--- config.mk ---
export PLATFORM = ihp-sg13g2
export DESIGN_NAME = dmem_arbiter_flat
export DESIGN_NICKNAME = d
export VERILOG_FILES = /design/src/rtl/dmem_arbiter_if.sv /design/src/rtl/dmem_arbiter.sv /design/src/flat_wrapper.sv
export SDC_FILE = /design/constraint.sdc
export NUM_CORES = 1
export LEC_CHECK = 0
export BUFFER_PORTS_ARGS = -buffer_cell sg13g2_buf_4
export CORE_ASPECT_RATIO = 1.5
export CORE_MARGIN = 22
export CORE_UTILIZATION = 34
export CTS_BUF_LIST = sg13g2_buf_4
export DETAILED_ROUTE_END_ITERATION = 10
export HOLD_SLACK_MARGIN = 0.06
export PLACE_DENSITY = 0.93
export REMOVE_ABC_BUFFERS = 1
export SYNTH_ARGS = -nofsm -noshare
export SYNTH_HDL_FRONTEND = slang
export SYNTH_SLANG_ARGS = --single-unit
--- constraint.sdc ---
create_clock -name clk -period 1.1 [get_ports clk]
set_input_delay 0.22 -clock clk [delete_from_list [all_inputs] [get_ports clk]]
set_output_delay 0.22 -clock clk [all_outputs]
set_load 0.02 [all_outputs]
--- src/rtl/dmem_arbiter_if.sv ---
// Single-master data-port bundle: request side driven by the master,
// grant and read return driven by the arbiter.
interface dmem_arbiter_if #(
  parameter int AW = 32
);
  logic          req;
  logic [3:0]    we;
  logic [AW-1:0] addr;
  logic [31:0]   wdata;
  logic          gnt;
  logic          rvalid;
  logic [31:0]   rdata;

  modport master (
    output req, we, addr, wdata,
    input  gnt, rvalid, rdata
  );

  modport slave (
    input  req, we, addr, wdata,
    output gnt, rvalid, rdata
  );
endinterface

--- src/rtl/dmem_arbiter.sv ---
// Two-master data RAM arbiter with 1-cycle read return routing.
// Define ARB_ROUND_ROBIN_EN for fair tie-break + MAX_HOLD tenure limit.
module dmem_arbiter #(
  parameter int AW       = 32,
  parameter int MAX_HOLD = 4
) (
  input  logic          clk,
  input  logic          rstn,
  dmem_arbiter_if.slave m0,
  dmem_arbiter_if.slave m1,
  output logic          mem_en_o,
  output logic [3:0]    mem_wr_o,
  output logic [AW-1:0] mem_addr_o,
  output logic [31:0]   mem_wdata_o,
  input  logic [31:0]   mem_rdata_i,
  output logic [1:0]    owner_o
);

  localparam int HW = $clog2(MAX_HOLD + 1);

  typedef enum logic [1:0] {
    IDLE = 2'b00,
    OWN0 = 2'b01,
    OWN1 = 2'b10
  } state_e;

  state_e        state_q, state_d;
  logic [HW-1:0] hold_q, hold_d;
  logic          rv0_q, rv0_d;
  logic          rv1_q, rv1_d;
  logic          gnt0, gnt1;
  logic          at_max;
  logic          same_owner;

`ifdef ARB_ROUND_ROBIN_EN
  // last_q=1: m1 was granted most recently, so m0 wins the next idle tie
  logic          last_q, last_d;
`endif

  assign at_max = (hold_q >= HW'(MAX_HOLD));

  // Grant decision, next owner and tenure count
  always_comb begin
    gnt0 = 1'b0;
    gnt1 = 1'b0;
`ifdef ARB_ROUND_ROBIN_EN
    last_d = last_q;
    unique case (state_q)
      OWN0: begin
        if (m0.req && (!m1.req || !at_max)) gnt0 = 1'b1;
        else if (m1.req)                     gnt1 = 1'b1;
      end
      OWN1: begin
        if (m1.req && (!m0.req || !at_max)) gnt1 = 1'b1;
        else if (m0.req)                     gnt0 = 1'b1;
      end
      default: begin
        if (m0.req && (!m1.req || last_q)) gnt0 = 1'b1;
        else if (m1.req)                    gnt1 = 1'b1;
      end
    endcase
    if (gnt0) last_d = 1'b0;
    if (gnt1) last_d = 1'b1;
`else
    gnt0 = m0.req;
    gnt1 = !m0.req && m1.req;
`endif
    same_owner = (gnt0 && state_q == OWN0) ||
                 (gnt1 && state_q == OWN1);
    state_d = IDLE;
    hold_d  = '0;
    if (gnt0) state_d = OWN0;
    if (gnt1) state_d = OWN1;
    if (same_owner)       hold_d = at_max ? hold_q : hold_q + 1'b1;
    else if (gnt0 | gnt1) hold_d = HW'(1);
    rv0_d = gnt0 && (m0.we == 4'b0000);
    rv1_d = gnt1 && (m1.we == 4'b0000);
  end

  // Memory-side mux of the granted master
  always_comb begin
    mem_en_o    = 1'b0;
    mem_wr_o    = 4'b0000;
    mem_addr_o  = '0;
    mem_wdata_o = '0;
    unique case (1'b1)
      gnt0: begin
        mem_en_o    = 1'b1;
        mem_wr_o    = m0.we;
        mem_addr_o  = m0.addr;
        mem_wdata_o = m0.wdata;
      end
      gnt1: begin
        mem_en_o    = 1'b1;
        mem_wr_o    = m1.we;
        mem_addr_o  = m1.addr;
        mem_wdata_o = m1.wdata;
      end
      default: ;
    endcase
  end

  // Owner, tenure and read-return state
  always_ff @(posedge clk or negedge rstn) begin
    if (!rstn) begin
      state_q <= IDLE;
      hold_q  <= '0;
      rv0_q   <= 1'b0;
      rv1_q   <= 1'b0;
`ifdef ARB_ROUND_ROBIN_EN
      last_q  <= 1'b1;
`endif
    end else begin
      state_q <= state_d;
      hold_q  <= hold_d;
      rv0_q   <= rv0_d;
      rv1_q   <= rv1_d;
`ifdef ARB_ROUND_ROBIN_EN
      last_q  <= last_d;
`endif
    end
  end

  assign m0.gnt    = gnt0;
  assign m1.gnt    = gnt1;
  assign m0.rvalid = rv0_q;
  assign m1.rvalid = rv1_q;
  assign m0.rdata  = mem_rdata_i;
  assign m1.rdata  = mem_rdata_i;
  assign owner_o   = state_q;

endmodule

--- src/flat_wrapper.sv ---
// flat-port wrapper written by rule: the top's interface ports become plain ports
module dmem_arbiter_flat 
#(
  parameter int AW       = 32,
  parameter int MAX_HOLD = 4
)
  (clk, rstn, mem_en_o, mem_wr_o, mem_addr_o, mem_wdata_o, mem_rdata_i, owner_o, m0_req, m0_we, m0_addr, m0_wdata, m0_gnt, m0_rvalid, m0_rdata, m1_req, m1_we, m1_addr, m1_wdata, m1_gnt, m1_rvalid, m1_rdata);
  dmem_arbiter_if #(.AW(AW)) m0_i ();
  dmem_arbiter_if #(.AW(AW)) m1_i ();
  input  logic clk;
  input  logic rstn;
  output logic mem_en_o;
  output logic [3:0] mem_wr_o;
  output logic [AW-1:0] mem_addr_o;
  output logic [31:0] mem_wdata_o;
  input  logic [31:0] mem_rdata_i;
  output logic [1:0] owner_o;
  input wire logic [$bits(m0_i.req)-1:0] m0_req;
  input wire logic [$bits(m0_i.we)-1:0] m0_we;
  input wire logic [$bits(m0_i.addr)-1:0] m0_addr;
  input wire logic [$bits(m0_i.wdata)-1:0] m0_wdata;
  output wire logic [$bits(m0_i.gnt)-1:0] m0_gnt;
  output wire logic [$bits(m0_i.rvalid)-1:0] m0_rvalid;
  output wire logic [$bits(m0_i.rdata)-1:0] m0_rdata;
  input wire logic [$bits(m1_i.req)-1:0] m1_req;
  input wire logic [$bits(m1_i.we)-1:0] m1_we;
  input wire logic [$bits(m1_i.addr)-1:0] m1_addr;
  input wire logic [$bits(m1_i.wdata)-1:0] m1_wdata;
  output wire logic [$bits(m1_i.gnt)-1:0] m1_gnt;
  output wire logic [$bits(m1_i.rvalid)-1:0] m1_rvalid;
  output wire logic [$bits(m1_i.rdata)-1:0] m1_rdata;
  assign m0_i.req = m0_req;
  assign m0_i.we = m0_we;
  assign m0_i.addr = m0_addr;
  assign m0_i.wdata = m0_wdata;
  assign m0_gnt = m0_i.gnt;
  assign m0_rvalid = m0_i.rvalid;
  assign m0_rdata = m0_i.rdata;
  assign m1_i.req = m1_req;
  assign m1_i.we = m1_we;
  assign m1_i.addr = m1_addr;
  assign m1_i.wdata = m1_wdata;
  assign m1_gnt = m1_i.gnt;
  assign m1_rvalid = m1_i.rvalid;
  assign m1_rdata = m1_i.rdata;
  dmem_arbiter #(.AW(AW), .MAX_HOLD(MAX_HOLD)) u_core (.clk(clk), .rstn(rstn), .m0(m0_i), .m1(m1_i), .mem_en_o(mem_en_o), .mem_wr_o(mem_wr_o), .mem_addr_o(mem_addr_o), .mem_wdata_o(mem_wdata_o), .mem_rdata_i(mem_rdata_i), .owner_o(owner_o));
endmodule
After elaboration in Yosys (flattened, before gate mapping) --
Index checks and enable logic that the tools add are counted.
Storage, ports and cells: flip-flop bits (word level) 4, output and inout bits 139, logic and storage cells 16
Cells by class: multiplexer cells 6, reductions and logical operators 7
Operators with widths (number):
- one-hot mux 32 bit (2 select lines) | 2
- zero test 4 bit | 2
- one-hot mux 4 bit (2 select lines) | 1
- logical AND 1 bit | 3
- 2-to-1 mux 1 bit | 2
- 2-to-1 mux 2 bit | 1
- OR reduction 2 bit | 1
- zero test 1 bit | 1

Logic depth before layout (Yosys ltp) --
Gate-level depths: netlist of the first run.
depth in word-level cells 4, mapped depth 5, mapped depth without buffers 2

Worst setup path after synthesis of the first run --
OpenSTA, ideal clock, no wires.
kind input -> output, start input port m0_req, end output port mem_addr_o[0], arrival time 0.650 ns, required time 0.880 ns, setup slack 0.230 ns, stages 4, path buffers 3, cell sequence buf_8 -> buf_16 -> buf_8 -> o21ai_1
On the way: cells in the longest elaborated chain, start to end 3
RTL lines:
- start: declaration | RTL line flat_wrapper.sv:18 | input wire logic [$bits(m0_i.req)-1:0] m0_req;
- zero test 1 bit | RTL line dmem_arbiter.sv:66 | gnt1 = !m0.req && m1.req;
- logical AND 1 bit | RTL line dmem_arbiter.sv:66
- one-hot mux 32 bit (2 select lines) (*) | RTL line dmem_arbiter.sv:86 | unique case (1'b1)
- end: declaration | RTL line flat_wrapper.sv:14 | output logic [AW-1:0] mem_addr_o;
Mark *: on every way between the ends. The rest lies on a longest branch, timed or not.

Worst setup path after layout of the first run --
start input port m1_req, end output port mem_wdata_o[20]
On the way: cells in the longest elaborated chain, start to end 2
RTL lines:
- start: declaration | RTL line flat_wrapper.sv:25 | input wire logic [$bits(m1_i.req)-1:0] m1_req;
- logical AND 1 bit | RTL line dmem_arbiter.sv:66
- one-hot mux 32 bit (2 select lines) | RTL line dmem_arbiter.sv:86
- end: declaration | RTL line flat_wrapper.sv:15 | output logic [31:0] mem_wdata_o;
No other way between the ends.

==> reports/qor.yml, run 1 <==
fin_ws_ns: 0.0420
cp.arrival_ns: 0.84
drive_above_1_share_pct: 50.6
core_area_um2: 8160
layoutNonFillerInstCount: 478
hpwlAfterDp_um: 14900
finalHoldViolCount: 0
synth_cell_type_count: 12
die_x_um: 119
cpPeakStageDelay_ns: 0.14
port_buffers: 214
fmax_mhz: 945
cellPowerDensity_nw_per_um2: 220
slew_violations: 0
ys_seq_elements: 4
gr-total-overflow: 0
dr_wl_metal4_um: 503
synth.avg_cell_area_um2: 9.44
yosys_warnings: 1
initial_utilization_pct: 35.1
antenna_cells: 0
clockBufferDepth: 2
syn-cell-area_um2: 2860
rsz0062_at_grt: "false"
grt_max_degree: 9
antenna_left: 0
route.metal3.wl_um: 6290
crit_path_cell_trace: "buf_4 > buf_8 > buf_4 > nand2_1 > o21ai_1 > buf_4"
pre_cts_ws_ns: -0.0699
wl_per_cell_um: 33.1
vdd_drop_max_mv: 2.32
seq_area_frac_synth_pct: 6.85
worstSetupStartpointType: "input port"
gp_congestion: 0.638
path_max_fanout: 7
antenna_found_initial: 0
hp-class: "input port to async pin"
status: "complete, no violations"
drv_cap: 0
crit_path_end_kind: "output port"
num_vias: 2475
postCtsSetupBuffers: 0
worst_pin_slew_ns: 0.156
yosysTopAreaCell: "nand2_1"
synth_top_area_share_pct: 34.5
cpMostUsedCell: "buf_4"
cp_slowest_cell: "buf_4"
vias_per_cell: 5.18
required_ns: 0.88
grt_first_pass_wirelength_um: 20800
route.detailed.drc: 0
htree_levels: 1
multi_input_area_um2: 1670
grt_pass1_vias: 2439
nFillCells: 417
fin_util_pct: 68.8
wl_metal2_um: 7930
synthTopCellsByArea: "nand2_1, o21ai_1, buf_1"
cts_inserted_buffers: 3
syn_to_final_growth_pct: 96.2
drt-pass1-iter-count: 4
routed_wl_um: 15800
slew_headroom_pct: 93.8
p_leak_nw: 228
synthCells: 303
ios: 311
cts.clk_slew.worst_paths_ns: 0.03
period_needed_ns: 1.06
clock_sinks: 4
die_area_um2: 18600
nNetsFinal: 652
drt_iter0_markers: 131
seq_area_um2: 196
fanout_violations: 0
rows: 29
tns_ns: 0
period_share_pct: 96.2
taps: 0
dieHeight_um: 156
gr-usage-all-layers_pct: 11.1
setup_viol_count_final: 0
place_inst: 475
ctsRootBufferMaster: "buf_4"
path_class: "input port to output port"
tritoncts: "built"
==> worst max-delay path, delay by kind of cell <==
kind	cells	cell delay [ns]
compound gates	1	0.13
buf+inv	4	0.42
simple gates	1	0.06
==> area by class of cell <==
| type | instances | share of cell area [%] |
|---|---|---|
| flip-flops and latches | 4 | 3.49 |
| clock buffers | 3 | 0.776 |
| multi-input cells | 210 | 29.7 |
| repair buffers | 261 | 66.0 |
==> per-layer routing <==
layer,track usage [%],share of wire [%],vias up
Metal5,2.95,6.8,-
Metal1,-,-,1252
Metal2,26.6,50,1097
Metal3,15.5,40,94
Metal4,0.312,3.2,32
==> cell families after synthesis <==
group / count (synthesis) / synth area share (%)
flops: 4 / 6.85
buf+inv: 89 / 34.9
compound gates: 68 / 21.6
simple gates: 142 / 36.7
==> placed cells by master (no fill, tap or decap) <==
| master | count |
|---|---|
| buf_4 | 219 |
| nand2_1 | 136 |
| o21ai_1 | 68 |
| buf_1 | 23 |
| buf_8 | 14 |
| buf_2 | 8 |
| dfrbpq_1 | 4 |
| nor4_1 | 2 |
| and2_1 | 2 |
| nor2b_2 | 1 |
| or2_1 | 1 |
==> what timing repair did <==
| action | 4_1_cts | 5_1_grt |
|---|---|---|
| resized for setup | 5 | 10 |
| pin swaps | 0 | 1 |
| setup endpoints to repair | 16 | 19 |
| hold buffers | 0 | 0 |
==> Yosys cell counts <==
cell	number
nand2_1	136
or2_1	1
and2_1	2
buf_1	65
nor2b_2	1
buf_2	2
buf_16	2
nor4_1	2
buf_4	6
dfrbpq_1	4
buf_8	14
o21ai_1	68
==> where the power goes <==
group | internal, mW | switching [mW] | total (mW)
Combinational | 0.526 | 0.370 | 0.896
Clock | 0.0988 | 0.0359 | 0.135
Sequential | 0.200 | 0.000786 | 0.201
==> sequential cells by signal, indices dropped and copies added, names as in the netlist <==
signal            cells
u_core.owner_o        2
u_core.m1.rvalid      1
u_core.m0.rvalid      1
==> final timing paths <==
kind	from	end	slack (ns)	depth (start not counted)
max	m1_req	mem_wdata_o[20]	0.04	6
min in group clk	m0_we[3]	u_core.m0.rvalid$_DFF_PN0_	0.27	3
max in group asynchronous	rstn	u_core.owner_o[0]$_DFF_PN0_	0.82	1
min	rstn	u_core.m0.rvalid$_DFF_PN0_	0.25	1
==> stage by stage <==
step / hold slack (ns) / power (mW) / area [µm²]
floorplan: 0.252 / 0.427 / 1860
global placement: 0.408 / 1.06 / 5460
detailed placement: 0.412 / 1.08 / 5470
CTS: 0.254 / 1.22 / 5540
global route: 0.250 / 1.30 / 5610
finish: 0.254 / 1.23 / 5610
No activity file was read; power rests on OpenSTA's default activity.
==> run 2: changes to the inputs <==
CORE_UTILIZATION = 28   (was 34)
PLACE_DENSITY = 0.82   (was 0.93)
clock period = 0.94 ns   (was 1.1 ns; I/O delays follow)
==> run 2 against run 1 <==
  * Worst setup slack lost 0.020 ns
  * Core utilization down 11 points
  * Non-clock buffer count down 3
  * Highest routed layer unchanged
  * Sequential power is 17% higher
  * Largest power group unchanged
  * Critical endpoint is now mem_addr_o[0]
  * First-iteration DRC count shrank 11%
  * Via count grew 2.8%
==> reports/qor.yml, run 2 (synthesis gave the netlist of run 1 again) <==
status: "complete, no violations"
finish.instance_area_um2: 5730  # +2.1%
cellPowerDensity_nw_per_um2: 260  # +18%
final_common_cell: "buf_4"
num_vias: 2545  # +2.8%
slew_violations: 0  # unchanged
p_leak_nw: 331  # +45%
dr_wl_metal4_um: 379  # -25%
grt_pass1_vias: 2534  # +3.9%
vdd_drop_max_mv: 3.52  # +52%
hpwlAfterDp_um: 15000  # +1.2%
combPwrFrac_pct: 72.8  # about the same
fmax_mhz: 1090
required_ns: 0.75  # -0.13 ns
die_area_um2: 21200  # +14%
setup_viol_count_final: 0  # unchanged
mostFrequentLayoutCells: "buf_4, nand2_1, o21ai_1"
core_area_um2: 9930  # +22%
route.metal3.wl_um: 7140  # +14%
path_class: "input port to output port"
rows: 32  # +10%
drive_above_1_share_pct: 53.3  # +2.6 points
cp.arrival_ns: 0.73  # -0.11 ns
routed_wl_um: 16400  # +3.6%
taps: 0  # unchanged
gr-total-overflow: 0  # unchanged
p_clk_share_pct: 11.4  # +0.5 points
nNetsFinal: 649  # -0.46%
cts_inserted_buffers: 3  # unchanged
finalHoldViolCount: 0  # unchanged
pwr-share-seq_pct: 15.8  # -0.5 points
vias_per_cell: 5.36  # +3.5%
cts.clk_slew.worst_paths_ns: 0.03  # about the same
place_inst: 471  # -0.84%
hp-class: "input port to async pin"
fin_hold_ws_ns: 0.216  # -0.0381 ns
wl_metal2_um: 7640  # -3.7%
layoutNonFillerInstCount: 475  # -0.63%
antenna_found_initial: 0  # unchanged
clock_sinks: 4  # unchanged
drt-pass1-iter-count: 4  # unchanged
wl_per_cell_um: 34.5  # +4.2%
period_needed_ns: 0.918
crit_path_end_kind: "output port"
drv_cap: 0  # unchanged
tritoncts: "built"
largest_reg_flops: 2  # unchanged
dpl_cell_area_um2: 5570  # +1.8%
power_switching_mw: 0.497  # +22%
fanout_violations: 0  # unchanged
pre_cts_ws_ns: -0.141  # -0.0716 ns
port_buffers: 214  # unchanged
nFillCells: 563  # +35%
worst_pin_slew_ns: 0.159  # +0.00378 ns
slew_headroom_pct: 93.6  # -0.15 points
dieHeight_um: 168  # +7.3%
power.total_mw: 1.49  # +21%
gr-usage-all-layers_pct: 10.2  # -0.91 points
fin_ws_ns: 0.0223  # -0.0196 ns
cts_hold_buf: 0  # unchanged
htree_levels: 1  # unchanged
grt_first_pass_wirelength_um: 21900  # +5.2%
worstSetupStartpointType: "input port"
switching_share_pct: 33.3  # +0.34 points
ctsRootBufferMaster: "buf_4"
gp_congestion: 0.643  # +0.75%
initial_utilization_pct: 28.8  # -6.3 points
ios: 311  # unchanged
antenna_cells: 0  # unchanged
clockBufferDepth: 2  # unchanged
grt_max_degree: 9  # unchanged
p_int_mw: 0.993  # +20%
route.detailed.drc: 0  # unchanged
path_max_fanout: 8  # +1
syn_to_final_growth_pct: 100
antenna_left: 0  # unchanged
drt_iter0_markers: 116  # -11%
die_x_um: 127  # +6.4%
period_share_pct: 97.6
rsz0062_at_grt: "true"
run 2: cell types whose count changed in the layout (fill, tap and decap cells not counted):
cell and change:
buf_2 +6, buf_4 -3, buf_8 +7, buf_16 +1
buf_1 -14
run 2: worst max-delay path, cell delays in order:
cell and delay (ns):
buf_8 0.08, buf_16 0.08, buf_8 0.08, nand2_1 0.05
o21ai_1 0.11, buf_4 0.14
run 2: per-stage QoR:
step           util, %  TNS (ns)
4_1_cts           57.2         0
3_3_place_gp      56.1    -0.284
5_1_grt           57.7   -0.0395
2_1_floorplan        -         0
3_5_place_dp      56.1     -1.73
6_report          57.7         0
run 2: per-layer routing:
| layer | up-vias | GRT usage, % | share of wire, % |
|---|---|---|---|
| Metal5 | - | 2.83 | 7.4 |
| Metal4 | 30 | 0.307 | 2.3 |
| Metal3 | 90 | 15.8 | 44 |
| Metal2 | 1180 | 22.1 | 47 |
| Metal1 | 1245 | - | - |
run 2: worst paths after layout:
kind | cells past startpoint | startpoint | to | slack (ns)
max in group asynchronous | 1 | rstn | u_core.owner_o[0]$_DFF_PN0_ | 0.70
max | 6 | m1_req | mem_addr_o[0] | 0.02
min | 1 | rstn | u_core.owner_o[1]$_DFF_PN0_ | 0.22
min in group clk | 3 | m0_we[3] | u_core.m0.rvalid$_DFF_PN0_ | 0.23
run 2: repair_timing:
item / 4_1_cts / 5_1_grt
endpoints found under the setup margin: 56 / 17
setup buffers: 1 / 0
gates cloned: 0 / 0
gates resized for setup: 9 / 8
pin swaps: 1 / 4
run 2: area by class of cell:
class	count	area [µm²]	share of cell area [%]
repair buffers	258	3820	66.8
flip-flops and latches	4	196	3.42
multi-input cells	210	1670	29.1
clock buffers	3	43.5	0.760
run 2: power by group through the flow:
stage               sequential [mW]  combinational, mW  clock (mW)
finish                        0.236               1.08       0.170
global route                  0.236               1.15       0.183
CTS                           0.235               1.08       0.176
detailed placement            0.237               1.06           0
global placement              0.237               1.04           0
floorplan                     0.240              0.259           0
==> run 3: changes to the inputs <==
--- a/config.mk
+++ b/config.mk
@@ -7,2 +7,3 @@
 export LEC_CHECK = 0
+export ABC_AREA = 1
 export BUFFER_PORTS_ARGS = -buffer_cell sg13g2_buf_4
@@ -10,3 +11,3 @@
 export CORE_MARGIN = 22
-export CORE_UTILIZATION = 28
+export CORE_UTILIZATION = 29
 export CTS_BUF_LIST = sg13g2_buf_4
@@ -14,4 +15,5 @@
 export HOLD_SLACK_MARGIN = 0.06
-export PLACE_DENSITY = 0.82
+export PLACE_DENSITY = 0.83
 export REMOVE_ABC_BUFFERS = 1
+export SKIP_LAST_GASP = 1
 export SYNTH_ARGS = -nofsm -noshare
==> constraint.sdc (replaced) <==
create_clock -name clk -period 0.94 [get_ports clk]
set_input_delay 0.141 -clock clk [delete_from_list [all_inputs] [get_ports clk]]
set_output_delay 0.141 -clock clk [all_outputs]
set_load 0.02 [all_outputs]
==> run 3 against run 2 <==
  * Critical path depth unchanged
  * Via count decreased by 2.1%
  * Final area decreased by 2.0%
  * Largest cell class unchanged
  * Largest power group unchanged
==> reports/qor.yml, run 3 <==
status: "complete, no violations"
taps: 0  # unchanged
vdd_drop_max_mv: 2.96  # -16%
initial_utilization_pct: 29.8  # +0.95 points
clockBufferDepth: 2  # unchanged
grt_max_degree: 9  # unchanged
period_share_pct: 93.3  # -4.3 points
place_inst: 473  # +0.42%
antenna_cells: 0  # unchanged
dieHeight_um: 168  # about the same
cp.arrival_ns: 0.74  # about the same
path_class: "input port to output port"
fanout_violations: 0  # unchanged
postCtsSetupBuffers: 0  # -1
antenna_found_initial: 0  # unchanged
yosysTopAreaCell: "nand2_1"
clock_sinks: 4  # unchanged
nFillCells: 598  # +6.2%
largest_reg_flops: 2  # unchanged
cts.clk_slew.worst_paths_ns: 0.03  # about the same
routed_wl_um: 16400  # +0.37%
die_x_um: 126  # about the same
drive_above_1_share_pct: 51.1  # -2.2 points
seq_area_um2: 196  # unchanged
tritoncts: "built"
grt_pass1_vias: 2490  # -1.7%
synth.top_cells.by_count: "nand2_1, nand3_1, buf_1"
layoutNonFillerInstCount: 476  # +0.21%
num_vias: 2491  # -2.1%
finalHoldViolCount: 0  # unchanged
core_area_um2: 9930  # unchanged
period_needed_ns: 0.877  # -0.0402 ns
synth_cell_type_count: 16  # +4
setup_viol_count_final: 0  # unchanged
nNetsFinal: 650  # +0.15%
wl_per_cell_um: 34.5  # +0.16%
cellPowerDensity_nw_per_um2: 259  # -0.48%
crit_path_end_kind: "output port"
port_buffers: 214  # unchanged
syn_to_final_growth_pct: 90.1
vias_per_cell: 5.23  # -2.3%
drv_cap: 0  # unchanged
hp-class: "input port to async pin"
fin_util_pct: 56.6  # -1.2 points
slew_headroom_pct: 94.5  # +0.85 points
ctsResizeCount: 0  # -9
antenna_left: 0  # unchanged
ctsRootBufferMaster: "buf_4"
synth.avg_cell_area_um2: 9.62  # +2.0%
drt_iter0_markers: 121  # +4.3%
gr-total-overflow: 0  # unchanged
synthTopCellsByArea: "nand2_1, nand3_1, buf_1"
crit_path_start: "m0_req"
tns_ns: 0  # unchanged
seq_area_frac_synth_pct: 6.63  # -0.22 points
multi_input_area_um2: 1690  # +1.2%
fmax_mhz: 1140  # +4.6%
syn-cell-area_um2: 2950  # +3.3%
hpwlAfterDp_um: 15300  # +1.4%
critical_path.endpoint: "mem_wdata_o[7]"
synth_top_area_share_pct: 33.7  # -0.86 points
drt-pass1-iter-count: 4  # unchanged
worst_pin_slew_ns: 0.138  # -0.0212 ns
ys_seq_elements: 4  # unchanged
htree_levels: 1  # unchanged
route.detailed.drc: 0  # unchanged
p_leak_nw: 329  # -0.54%
mostFrequentLayoutCells: "buf_4, nand2_1, nand3_1"
cts_inserted_buffers: 3  # unchanged
synthCells: 307  # +1.3%
path_max_fanout: 8  # unchanged
final_common_cell: "buf_4"
yosys_warnings: 1  # unchanged
cts_hold_buf: 0  # unchanged
gp_congestion: 0.616  # -4.3%
ys.flop_type: "dfrbpq_1"
slew_violations: 0  # unchanged
yosys.cell_count.top_type: "nand2_1"
rows: 32  # unchanged
fin_hold_ws_ns: 0.168  # -0.0476 ns
ios: 311  # unchanged
required_ns: 0.80  # +0.05 ns
worstSetupStartpointType: "input port"
rsz0062_at_grt: "false"
gr-usage-all-layers_pct: 10.3  # +0.10 points
grt_first_pass_wirelength_um: 22400  # +2.5%
die_area_um2: 21200  # -0.18%
==> run 3: layout make-up <==
| type | count | share of cell area (%) |
|---|---|---|
| repair buffers | 254 | 65.0 |
| multi-input cells | 213 | 30.0 |
| flip-flops and latches | 4 | 3.49 |
| clock buffers | 3 | 0.775 |
| inverters | 2 | 0.711 |
==> run 3: per-layer routing <==
metal,vias to the layer above,GRT usage [%],routed length [µm]
Metal3,67,15.3,7070
Metal2,1143,23.8,7980
Metal4,32,0.0876,347
Metal1,1249,-,-
Metal5,-,2.49,1040
==> run 3: worst min path at each step <==
stage                    startpoint                     endpoint  slack, ns  cells past startpoint
CTS                            rstn  u_core.owner_o[1]$_DFF_PN0_       0.17                      1
floorplan                    m0_req  u_core.owner_o[0]$_DFF_PN0_       0.17                      0
global route                   rstn  u_core.owner_o[1]$_DFF_PN0_       0.17                      1
global placement    mem_rdata_i[20]                 m1_rdata[20]       0.28                      0
detailed placement  mem_rdata_i[20]                 m1_rdata[20]       0.28                      0
finish                         rstn  u_core.owner_o[1]$_DFF_PN0_       0.17                      1
==> run 3: logic make-up after synthesis <==
family	after synthesis	synth area share, %
AO/OA/AOI/OAI	1	0.307
buffers and inverters	90	36.3
flip-flops	4	6.63
AND/OR/NAND/NOR	212	56.8
==> run 3: report_power, final <==
group / switching (mW) / internal, mW / total, mW
clock network: 0.0533 / 0.116 / 0.169
registers: 0.000990 / 0.235 / 0.235
logic: 0.430 / 0.618 / 1.05
==> run 3: per-stage QoR <==
| stage | setup slack [ns] | area, µm² | total power [mW] |
|---|---|---|---|
| CTS | 0.0683 | 5620 | 1.46 |
| floorplan | 0.411 | 1920 | 0.516 |
| detailed placement | 0.0714 | 5570 | 1.29 |
| finish | 0.0626 | 5620 | 1.45 |
| global placement | 0.0840 | 5570 | 1.28 |
| global route | 0.0139 | 5620 | 1.53 |
==> run 3: critical path, stage by stage <==
cell     delay (ns)
buf_4          0.13
buf_2          0.15
buf_1          0.10
nand2_1        0.06
nand2_1        0.05
buf_4          0.10
